--- src/rtl/psum_shift_accumulator.sv ---
// Shift-align and accumulate signed PE partial sums into saturating group results,
// delivered through a one-entry valid/ready output buffer.
`ifndef BITS_SIP_DOT_ADDER
`define BITS_SIP_DOT_ADDER 8
`endif

module psum_shift_accumulator #(
  parameter int PSUM_W  = `BITS_SIP_DOT_ADDER,
  parameter int SHIFT_W = 4,
  parameter int ACC_W   = 24,
  parameter int CNT_W   = 8
) (
  input  logic               CLK,
  input  logic               RST,
  input  logic [PSUM_W-1:0]  i_psum,
  input  logic               i_valid,
  output logic               o_in_ready,
  input  logic [SHIFT_W-1:0] i_shift,
  input  logic               i_first,
  input  logic               i_last,
  output logic [ACC_W-1:0]   o_result,
  output logic               o_valid,
  input  logic               i_out_ready,
  output logic [CNT_W-1:0]   o_count,
  output logic               o_sat,
  output logic               o_err
);

  // state | meaning
  // IDLE  | no open group
  // ACC   | group open, acc_q holds the running sum
  localparam logic [0:0] S_IDLE = 1'b0;
  localparam logic [0:0] S_ACC  = 1'b1;

  logic [0:0]       state_q, state_d;
  logic [ACC_W-1:0] acc_q, acc_d;
  logic [CNT_W-1:0] cnt_q, cnt_d;
  logic             sat_g_q, sat_g_d;
  logic [ACC_W-1:0] result_q, result_d;
  logic [CNT_W-1:0] ocnt_q, ocnt_d;
  logic             osat_q, osat_d;
  logic             valid_q, valid_d;
  logic             err_q, err_d;

  logic             acc_en, grp_start, sat_hi, sat_lo, sat_beat, sat_next;
  logic [ACC_W:0]   term;
  logic [ACC_W+1:0] base, sum;
  logic [ACC_W-1:0] clamped;
  logic [CNT_W-1:0] cnt_next;

  assign o_in_ready = !valid_q || i_out_ready;
  assign acc_en     = i_valid && o_in_ready;
  assign grp_start  = i_first || (state_q == S_IDLE);

  always_comb begin
    term = {{(ACC_W+1-PSUM_W){i_psum[PSUM_W-1]}}, i_psum} << i_shift;
    base = grp_start ? '0 : {{2{acc_q[ACC_W-1]}}, acc_q};
    sum  = base + {term[ACC_W], term};
    // In range exactly when the top three bits of the wide sum agree
    sat_hi   = !sum[ACC_W+1] && (sum[ACC_W:ACC_W-1] != 2'b00);
    sat_lo   =  sum[ACC_W+1] && (sum[ACC_W:ACC_W-1] != 2'b11);
    sat_beat = sat_hi || sat_lo;
    if (sat_hi)      clamped = {1'b0, {(ACC_W-1){1'b1}}};
    else if (sat_lo) clamped = {1'b1, {(ACC_W-1){1'b0}}};
    else             clamped = sum[ACC_W-1:0];
    sat_next = (grp_start ? 1'b0 : sat_g_q) | sat_beat;
    if (grp_start)          cnt_next = CNT_W'(1);
    else if (&cnt_q)        cnt_next = cnt_q;
    else                    cnt_next = cnt_q + CNT_W'(1);
  end

  always_comb begin
    state_d  = state_q;
    acc_d    = acc_q;
    cnt_d    = cnt_q;
    sat_g_d  = sat_g_q;
    result_d = result_q;
    ocnt_d   = ocnt_q;
    osat_d   = osat_q;
    valid_d  = valid_q;
    err_d    = 1'b0;
    if (valid_q && i_out_ready) valid_d = 1'b0;
    if (acc_en) begin
      err_d = i_first ? (state_q == S_ACC) : (state_q == S_IDLE);
      if (i_last) begin
        result_d = clamped;
        ocnt_d   = cnt_next;
        osat_d   = sat_next;
        valid_d  = 1'b1;
        acc_d    = '0;
        cnt_d    = '0;
        sat_g_d  = 1'b0;
        state_d  = S_IDLE;
      end else begin
        acc_d    = clamped;
        cnt_d    = cnt_next;
        sat_g_d  = sat_next;
        state_d  = S_ACC;
      end
    end
  end

  always_ff @(posedge CLK) begin
    if (RST) begin
      state_q  <= S_IDLE;
      acc_q    <= '0;
      cnt_q    <= '0;
      sat_g_q  <= 1'b0;
      result_q <= '0;
      ocnt_q   <= '0;
      osat_q   <= 1'b0;
      valid_q  <= 1'b0;
      err_q    <= 1'b0;
    end else begin
      state_q  <= state_d;
      acc_q    <= acc_d;
      cnt_q    <= cnt_d;
      sat_g_q  <= sat_g_d;
      result_q <= result_d;
      ocnt_q   <= ocnt_d;
      osat_q   <= osat_d;
      valid_q  <= valid_d;
      err_q    <= err_d;
    end
  end

  assign o_result = result_q;
  assign o_count  = ocnt_q;
  assign o_sat    = osat_q;
  assign o_valid  = valid_q;
  assign o_err    = err_q;

endmodule

--- config.mk ---
export PLATFORM = ihp-sg13g2
export DESIGN_NAME = psum_shift_accumulator
export DESIGN_NICKNAME = d
export VERILOG_FILES = /design/src/rtl/psum_shift_accumulator.sv
export SDC_FILE = /design/constraint.sdc
export NUM_CORES = 1
export LEC_CHECK = 0
export ABC_AREA = 1
export BUFFER_PORTS_ARGS = -buffer_cell sg13g2_buf_2
export CAP_MARGIN = 10
export CORE_MARGIN = 30
export CORE_UTILIZATION = 30
export CTS_CLUSTER_SIZE = 6
export DETAILED_ROUTE_END_ITERATION = 8
export PLACE_DENSITY = 0.52
export REMOVE_ABC_BUFFERS = 1
export SYNTH_ARGS = -nofsm -noshare
export SYNTH_HDL_FRONTEND = slang
export SYNTH_SLANG_ARGS = --single-unit
--- constraint.sdc ---
create_clock -name CLK -period 5.8 [get_ports CLK]
set_input_delay 0.29 -clock CLK [delete_from_list [all_inputs] [get_ports CLK]]
set_output_delay 0.29 -clock CLK [all_outputs]
set_load 0.05 [all_outputs]
==> results of run 1 <==
==> registers in the layout (all words and copies together), names as in the netlist <==
register  count
o_count       8
state_q       1
o_sat         1
o_valid       1
o_err         1
cnt_q         8
acc_q        24
sat_g_q       1
o_result     24
==> logic make-up after synthesis <==
| group | share of synthesized area (%) |
|---|---|
| AND/OR/NAND/NOR | 33.5 |
| AO/OA/AOI/OAI | 15.3 |
| buffers and inverters | 9.10 |
| flip-flops | 38.7 |
| XOR/XNOR | 2.83 |
| multiplexers | 0.416 |
| other | 0.0831 |
==> power by group <==
| group | switching [W] | internal [W] | total [W] |
|---|---|---|---|
| Sequential | 0.00000482 | 0.000663 | 0.000668 |
| Clock | 0.000180 | 0.000418 | 0.000600 |
| Combinational | 0.0000893 | 0.0000428 | 0.000132 |
==> worst register-to-register path: cells and delay by family, from the launching register on <==
family	cells	stage delay (ns)
AOI/OAI and AO/OA	3	0.28
buffers and inverters	3	0.42
DFF	1	0.18
and+or+nand+nor	32	2.15
==> cell usage in the layout (no fill, tap or decap) <==
cell,instances
a21oi_2,22
nor2_1,22
nand2_1,146
buf_1,42
tiehi,69
nand3b_1,3
buf_8,1
mux2_1,2
nor2_2,3
buf_2,53
inv_1,71
xnor2_1,11
xor2_1,6
inv_8,1
a21o_1,5
o21ai_1,55
and2_1,6
dfrbpq_1,69
or2_1,9
buf_16,16
nor3_1,4
a21oi_1,48
nor2b_1,22
a22oi_1,2
inv_2,1
inv_16,1
and2_2,1
nand4_1,1
nand2b_1,14
nand2_2,68
nor4_1,1
nand3_1,40
==> per-stage QoR <==
step	cells	total power (W)	setup slack [ns]	hold WS (ns)
after global placement	787	0.000808	2.35	0.289
final	815	0.00140	2.63	0.215
after floorplan	692	0.000764	2.52	0.277
after CTS	815	0.00142	2.53	0.200
after global routing	815	0.00145	2.13	0.193
after detailed placement	787	0.000808	2.30	0.289
==> layout make-up <==
type                    instances  area share (%)
clock buffers                  17            7.20
clock inverters                11           0.575
inverters                      63            3.71
multi-input cells             491            43.7
flip-flops and latches         69            32.5
tie cells                      69            4.81
repair buffers                 95            7.55
==> layer usage <==
layer | vias to the layer above | global-route usage, % | part of all wire [%]
Metal3 | 18 | 7.72 | 46
Metal5 | - | 0 | 0
Metal4 | 0 | 0 | 0.88
Metal2 | 1810 | 10.6 | 53
Metal1 | 2390 | - | -
==> path summary, 6_finish.rpt <==
| path | start | slack (ns) | endpoint |
|---|---|---|---|
| max reg2reg | state_q$_SDFFE_PP0P_ | 2.63 | acc_q[7]$_SDFFE_PP0P_ |
| max | i_shift[0] | 2.63 | acc_q[7]$_SDFFE_PP0P_ |
| min reg2reg | o_result[15]$_SDFFE_PP0P_ | 0.29 | o_result[15]$_SDFFE_PP0P_ |
| min | RST | 0.22 | acc_q[3]$_SDFFE_PP0P_ |
==> results.sh, run 1 <==
export IMPL_fin_crit_ns=3.17
export IMPL_num_vias=4218
export IMPL_ioPinCount=54
export IMPL_critPathTopFamily="simple AND/OR/NAND/NOR gates"
export IMPL_drv_fanout=1
export IMPL_drc=0
export IMPL_wire_per_inst_um=21.2
export IMPL_setup_tns_ns=0
export IMPL_post_cts_setup_buffer_count=0
export IMPL_reg2reg_depth=38
export IMPL_drt_iter0_drc=141
export IMPL_path_max_fanout=8
export IMPL_placed_cell_area_um2=9600
export IMPL_rsz0062_at_grt="no"
export IMPL_p_leak_nw=1190
export IMPL_synth_warnings=1
export IMPL_path_class="primary input to flop"
export IMPL_synth_most_common_cell="nand2_1"
export IMPL_syn_area_per_cell_um2=13.3
export IMPL_path_depth=41
export IMPL_synth_top_flop_cell="dfrbpq_1"
export IMPL_worst_slew_pin_slew_ns=0.513
export IMPL_fin_skew_ns=0.00493
export IMPL_fin_util_pct=36.0
export IMPL_die_area_um2=53200
export IMPL_die_w_um=231
export IMPL_netlist_instances=658
export IMPL_coreArea_um2=28900
export IMPL_min_period_over_period_pct=54.7
export IMPL_vdd_drop_max_uv=2380
export IMPL_path_clk_slew_ns=0.03
export IMPL_rows=45
export IMPL_slew_headroom_pct=79.6
export IMPL_htree_levels=4
export IMPL_grt_usage_pct=4.50
export IMPL_grt_antenna_before_repair=0
export IMPL_ant_nets=0
export IMPL_start_util_pct=30.2
export IMPL_crit_path_max_incr_delay_ns=0.20
export IMPL_io_buffers=53
export IMPL_violations="fanout limit"
export IMPL_cp_arrival_ns=3.34
export IMPL_cts_tree="built"
export IMPL_critPathLaunchType="primary input"
export IMPL_finalHoldViolCount=0
export IMPL_grt_first_pass_wirelength_mm=27.7
export IMPL_power_density_nw_per_um2=134
export IMPL_antenna_cells=0
export IMPL_seq_area_um2=3380
export IMPL_first_global_vias=4545
export IMPL_wirelength_mm=17.3
export IMPL_dpl_hpwl_mm=14.1
export IMPL_grt_overflow=0
export IMPL_metal4WireLength_um=153
export IMPL_synth_area_um2=8730
export IMPL_crit_buf_inv=5
export IMPL_viasPerCell=5.18
export IMPL_synth_top_area_cell="dfrbpq_1"
export IMPL_final_setup_viol_count=0
export IMPL_synth_area_leaders="dfrbpq_1 (39%), nand2_1 (12%), nand2_2 (8.5%), o21ai_1 (5.7%), a21oi_1 (5.0%)"
export IMPL_gp_routability_congestion=0.486
export IMPL_grt_max_degree=17
export IMPL_multi_input_comb_area_um2=4550
export IMPL_cts_buffers=17
export IMPL_die_h_um=231
export IMPL_synth_seq_cells=69
export IMPL_cp_slowest_cell="buf_1"
export IMPL_hp_class="primary input to flop"
export IMPL_synth_cell_types=33
export IMPL_ys_top_cells_by_count="nand2_1 (146), dfrbpq_1 (69), nand2_2 (68), inv_1 (60), o21ai_1 (55)"
export IMPL_wl_metal2_mm=9.21
export IMPL_first_pass_iters=4
export IMPL_fin_area_um2=10400
export IMPL_nets=824
export IMPL_ys_seq_area_share_pct=38.7
export IMPL_drive_above_1_share_pct=20.5
export IMPL_holdPathStages=2
export IMPL_status="complete, but fails checks"
export IMPL_clockBufferDepth=2
export IMPL_cpMostUsedCell="nand2_2"
export IMPL_clk_latency_ns=0.30
export IMPL_endpoint_kind="flop"
export IMPL_cp_required_ns=5.97
export IMPL_fmax_mhz=315
export IMPL_maxCapViolations=0
export IMPL_clkSinkCount=69
export IMPL_area_delta_synth_final_pct=19.2
export IMPL_clockRootBuffer="buf_8"
export IMPL_post_cts_resize_count=0
export IMPL_drv_slew=0
export IMPL_fill_cells=1961
export IMPL_ctsHoldBuffers=0
export IMPL_wl_metal3_mm=7.94
export IMPL_synth_top_area_share_pct=38.7
export IMPL_n_tap_cell=0
Power figures use the tool's default switching activity.
==> run 2, diff against run 1 <==
--- a/config.mk
+++ b/config.mk
@@ -12,7 +12,7 @@
 export CORE_UTILIZATION = 30
 export CTS_CLUSTER_SIZE = 6
 export DETAILED_ROUTE_END_ITERATION = 8
-export PLACE_DENSITY = 0.52
+export PLACE_DENSITY = 0.54
 export REMOVE_ABC_BUFFERS = 1
 export SYNTH_ARGS = -nofsm -noshare
 export SYNTH_HDL_FRONTEND = slang
==> constraint.sdc (replaced) <==
create_clock -name CLK -period 2.64 [get_ports CLK]
set_input_delay 0.132 -clock CLK [delete_from_list [all_inputs] [get_ports CLK]]
set_output_delay 0.132 -clock CLK [all_outputs]
set_load 0.05 [all_outputs]
==> run 2 against run 1 <==
- the flow finishes with violations (fanout limit, setup timing)
- sequential share of layout area shrank 4.2 points
- total power grew 120%
- count of clock-buffer cells in the layout is the same
- largest cell class unchanged
==> results.sh, run 2 (same netlist as run 1, synthesis figures left out) <==
export IMPL_final_common_cell="buf_1"
export IMPL_cp_arrival_ns=3.03
export IMPL_first_global_vias=4983
export IMPL_min_period_over_period_pct=108
export IMPL_drt_iter0_drc=155
export IMPL_slew_headroom_pct=82.5
export IMPL_cts_tree="built"
export IMPL_endpoint_kind="flop"
export IMPL_clk_latency_ns=0.30
export IMPL_setup_ws_ns=-0.218
export IMPL_cp_slowest_cell="dfrbpq_1"
export IMPL_rows=45
export IMPL_p_leak_nw=1120
export IMPL_path_class="flop to flop"
export IMPL_grt_antenna_before_repair=0
export IMPL_hold_slack_ns=0.0686
export IMPL_metal4WireLength_um=484
export IMPL_crit_path_max_incr_delay_ns=0.18
export IMPL_critPathLaunchType="flop"
export IMPL_grt_busiest_layer="Metal2"
export IMPL_wirelength_mm=19.5
export IMPL_die_h_um=231
export IMPL_fin_area_um2=12000
export IMPL_clockRootBuffer="buf_8"
export IMPL_rsz0062_at_grt="yes"
export IMPL_area_delta_synth_final_pct=37.1
export IMPL_placed_cell_area_um2=10400
export IMPL_path_clk_slew_ns=0.03
export IMPL_ioPinCount=54
export IMPL_violations="fanout limit, setup timing"
export IMPL_dpl_hpwl_mm=15.1
export IMPL_viasPerCell=4.99
export IMPL_grt_util_metal2_pct=12.4
export IMPL_antenna_cells=0
export IMPL_drv_fanout=1
export IMPL_nets=982
export IMPL_drc=0
export IMPL_metal4_usage_pct=0.0485
export IMPL_worst_slew_pin_slew_ns=0.440
export IMPL_start_util_pct=30.2
export IMPL_cts_buffers=17
export IMPL_grt_max_degree=17
export IMPL_wl_metal2_mm=10.5
export IMPL_wl_metal3_mm=8.53
export IMPL_clockBufferDepth=2
export IMPL_layout_common_cells="buf_1 (175), nand2_1 (125), nand2_2 (89)"
export IMPL_grt_first_pass_wirelength_mm=31.1
export IMPL_hp_class="primary input to flop"
export IMPL_power_density_nw_per_um2=260
export IMPL_htree_levels=4
export IMPL_path_max_fanout=5
export IMPL_clkSinkCount=69
export IMPL_first_pass_iters=4
export IMPL_n_tap_cell=0
export IMPL_die_area_um2=53200
export IMPL_io_buffers=53
export IMPL_coreArea_um2=28900
export IMPL_die_w_um=231
export IMPL_grt_overflow=0
export IMPL_ant_nets=0
export IMPL_grt_usage_pct=5.04
export IMPL_status="complete, but fails checks"
export IMPL_fin_skew_ns=0.00935
export IMPL_drv_slew=0
export IMPL_cpMostUsedCell="buf_1"
export IMPL_maxCapViolations=0
export IMPL_cp_required_ns=2.81
export IMPL_fin_crit_ns=2.86
export IMPL_p_total_w=0.00311
export IMPL_num_vias=4858
export IMPL_metal3_usage_pct=8.13
export IMPL_final_setup_viol_count=48
export IMPL_gp_routability_congestion=0.483
export IMPL_vdd_drop_max_uv=8400
export IMPL_finalHoldViolCount=0
export IMPL_drive_above_1_share_pct=22.5
export IMPL_wire_per_inst_um=20.0
export IMPL_fmax_mhz=350
-- run 2: cell count changes in the layout (fill, tap and decap cells not counted), sizes merged --
| cell | previous run | this run |
|---|---|---|
| buf | 112 | 269 |
| dlygate4sd3 | 0 | 1 |
-- run 2: layout make-up --
type | count | area, µm²
repair buffers | 253 | 2240
tie cells | 69 | 501
inverters | 63 | 390
multi-input cells | 491 | 4640
fillers | 1857 | 16900
clock buffers | 17 | 749
clock inverters | 11 | 59.9
flip-flops and latches | 69 | 3380
-- run 2: critical path: cells and delay by family (launching register included) --
family | cells | cell delay [ns]
simple gates | 15 | 0.82
flops | 1 | 0.18
compound gates | 3 | 0.25
buf+inv | 22 | 1.47
-- run 2: layer usage --
layer	part of all wire (%)	vias up
Metal1	-	2705
Metal2	54	2065
Metal3	44	88
Metal4	2.5	0
Metal5	0	-
-- run 2: repair_timing --
action                                  CTS  global route
resized for setup                        16            23
gates cloned                              0             0
endpoints found under the setup margin   48            50
setup buffers                            49            15
hold buffers                              1             0
pin swaps                                14            16
endpoints found under the hold margin     1             0
-- run 2: report_power, final --
part | internal, W | total (W) | switching (W)
Clock | 0.000918 | 0.00131 | 0.000391
Sequential | 0.00146 | 0.00147 | 0.0000105
Combinational | 0.000120 | 0.000331 | 0.000211
-- run 2: final timing paths --
path,startpoint,end,slack (ns),depth (start not counted)
worst min register to register,o_result[0]$_SDFFE_PP0P_,o_result[0]$_SDFFE_PP0P_,0.29,2
worst max-delay path,state_q$_SDFFE_PP0P_,acc_q[7]$_SDFFE_PP0P_,-0.22,40
worst min-delay path,i_out_ready,o_valid$_SDFF_PP0_,0.07,3
worst max register to register,state_q$_SDFFE_PP0P_,acc_q[7]$_SDFFE_PP0P_,-0.22,40
-- run 2: stage by stage --
stage / worst slack, ns / util [%] / std cells / setup TNS [ns]
after floorplan: -0.559 / - / 692 / -25.83
after global placement: -0.277 / 36.1 / 882 / -11.54
after detailed placement: -0.309 / 36.1 / 882 / -13.05
after CTS: -0.136 / 40.5 / 960 / -4.78
after global routing: -0.516 / 41.4 / 973 / -23.92
final: -0.218 / 41.4 / 973 / -7.77
==> run 3, diff against run 2 <==
--- a/config.mk
+++ b/config.mk
@@ -9,10 +9,10 @@
 export BUFFER_PORTS_ARGS = -buffer_cell sg13g2_buf_2
 export CAP_MARGIN = 10
 export CORE_MARGIN = 30
-export CORE_UTILIZATION = 30
+export CORE_UTILIZATION = 54
 export CTS_CLUSTER_SIZE = 6
 export DETAILED_ROUTE_END_ITERATION = 8
-export PLACE_DENSITY = 0.54
+export PLACE_DENSITY = 0.84
 export REMOVE_ABC_BUFFERS = 1
 export SYNTH_ARGS = -nofsm -noshare
 export SYNTH_HDL_FRONTEND = slang
==> run 3 against run 2 <==
- the flow still finishes with violations (fanout limit, setup timing)
- die area shrank 34%
- register-to-register slack lost 0.23 ns
- cell count rose by 0.21%
- wire length up 7.2%
- global-route usage is 3.0 points higher
- core utilization rose by 31 points
- maximum frequency down 7.6%
- worst hold slack got worse by 0.036 ns
- combinational power about the same
- first-iteration DRC count grew to 3.2 times the previous value
- via count is 12% higher
- final area decreased by 4.5%
- largest power group unchanged
==> results.sh, run 3 (same netlist as run 1, synthesis figures left out) <==
export IMPL_slew_headroom_pct=80.0
export IMPL_fin_skew_ns=0.0110
export IMPL_ioPinCount=54
export IMPL_n_tap_cell=0
export IMPL_die_w_um=187
export IMPL_fin_crit_ns=3.09
export IMPL_cpMostUsedCell="nand2_2"
export IMPL_clk_latency_ns=0.34
export IMPL_final_setup_viol_count=50
export IMPL_fmax_mhz=323
export IMPL_power_density_nw_per_um2=226
export IMPL_layout_common_cells="buf_1 (183), nand2_1 (123), nand2_2 (91)"
export IMPL_path_max_fanout=6
export IMPL_clockBufferDepth=2
export IMPL_hp_class="primary input to flop"
export IMPL_wirelength_mm=20.9
export IMPL_start_util_pct=55.2
export IMPL_fin_area_um2=11400
export IMPL_grt_overflow=0
export IMPL_maxCapViolations=0
export IMPL_endpoint_kind="flop"
export IMPL_num_vias=5429
export IMPL_io_buffers=53
export IMPL_drc=0
export IMPL_drt_iter0_drc=494
export IMPL_grt_first_pass_wirelength_mm=32.3
export IMPL_coreArea_um2=15800
export IMPL_grt_usage_pct=8.05
export IMPL_min_period_over_period_pct=117
export IMPL_htree_levels=4
export IMPL_ant_nets=0
export IMPL_violations="fanout limit, setup timing"
export IMPL_status="complete, but fails checks"
export IMPL_wire_per_inst_um=21.4
export IMPL_area_delta_synth_final_pct=30.9
export IMPL_crit_path_max_incr_delay_ns=0.19
export IMPL_p_leak_nw=356
export IMPL_viasPerCell=5.57
export IMPL_path_clk_slew_ns=0.04
export IMPL_place_ws_ns=-0.372
export IMPL_cts_tree="built"
export IMPL_finalHoldViolCount=0
export IMPL_setup_ws_ns=-0.452
export IMPL_dpl_hpwl_mm=14.6
export IMPL_first_global_vias=5164
export IMPL_drv_slew=0
export IMPL_path_class="flop to flop"
export IMPL_first_pass_iters=5
export IMPL_drive_above_1_share_pct=22.2
export IMPL_antenna_cells=0
export IMPL_cp_arrival_ns=3.30
export IMPL_final_common_cell="buf_1"
export IMPL_grt_max_degree=17
export IMPL_grt_antenna_before_repair=0
export IMPL_worst_slew_pin_slew_ns=0.501
export IMPL_setup_tns_ns=-19.95
export IMPL_cts_buffers=17
export IMPL_placed_cell_area_um2=10200
export IMPL_die_h_um=187
export IMPL_place_inst=864
export IMPL_nets=984
export IMPL_drv_fanout=1
export IMPL_gp_routability_congestion=0.488
export IMPL_die_area_um2=35000
export IMPL_vdd_drop_max_uv=4840
export IMPL_critPathLaunchType="flop"
export IMPL_cp_slowest_cell="dfrbpq_1"
export IMPL_rsz0062_at_grt="yes"
export IMPL_rows=33
export IMPL_clkSinkCount=69
export IMPL_cp_required_ns=2.84
export IMPL_clockRootBuffer="buf_4"
export IMPL_layout_cells_non_filler=975
-- run 3: cell count changes in the layout (fill, tap and decap cells not counted), moves of 4 or more --
cell | previous run | this run
buf_2 | 61 | 65
buf_8 | 13 | 20
buf_1 | 175 | 183
buf_16 | 18 | 0
-- run 3: per-stage QoR --
stage / hold WS [ns] / total power, W / utilization, %
5_1_grt: 0.0235 / 0.00267 / 72.3
6_report: 0.0322 / 0.00259 / 72.3
4_1_cts: 0.0276 / 0.00258 / 71.5
3_5_place_dp: 0.288 / 0.00179 / 64.5
3_3_place_gp: 0.285 / 0.00178 / 64.5
2_1_floorplan: 0.182 / 0.00168 / -
-- run 3: repair_timing --
action,CTS,global route
hold buffers,0,0
setup buffers,82,17
setup endpoints to repair,48,50
pin swaps,16,7
gates resized for setup,17,25
-- run 3: critical path, delay by kind of cell, from the launching register on --
family	cells	cell delay [ns]
buf+inv	5	0.44
simple gates	33	2.01
flops	1	0.19
compound gates	3	0.29
-- run 3: final cells by class --
type / instances / area, µm²
Inverter: 63 / 388
Fill cell: 698 / 4380
Tie cell: 69 / 501
Sequential cell: 69 / 3380
Clock inverter: 11 / 59.9
Multi-Input combinational cell: 491 / 4650
Clock buffer: 17 / 392
Timing Repair Buffer: 255 / 2060
-- run 3: routing by layer --
layer	part of all wire (%)	wire length (µm)	track usage, %
Metal2	52	10900	21.3
Metal3	38	7900	11.0
Metal4	9.8	2040	1.18
Metal5	0.29	60	0
-- run 3: final timing paths --
path / startpoint / cells past startpoint / slack [ns] / end
min: i_out_ready / 3 / 0.03 / o_valid$_SDFF_PP0_
min reg2reg: o_result[14]$_SDFFE_PP0P_ / 2 / 0.30 / o_result[14]$_SDFFE_PP0P_
max reg2reg: state_q$_SDFFE_PP0P_ / 41 / -0.45 / acc_q[22]$_SDFFE_PP0P_
max: state_q$_SDFFE_PP0P_ / 41 / -0.45 / acc_q[22]$_SDFFE_PP0P_
-- run 3: report_power, final --
part | total (W) | switching, W | internal [W]
combinational | 0.000334 | 0.000219 | 0.000114
clock | 0.000785 | 0.000316 | 0.000469
sequential | 0.00147 | 0.0000116 | 0.00145
total | 0.00259 | 0.000547 | 0.00204
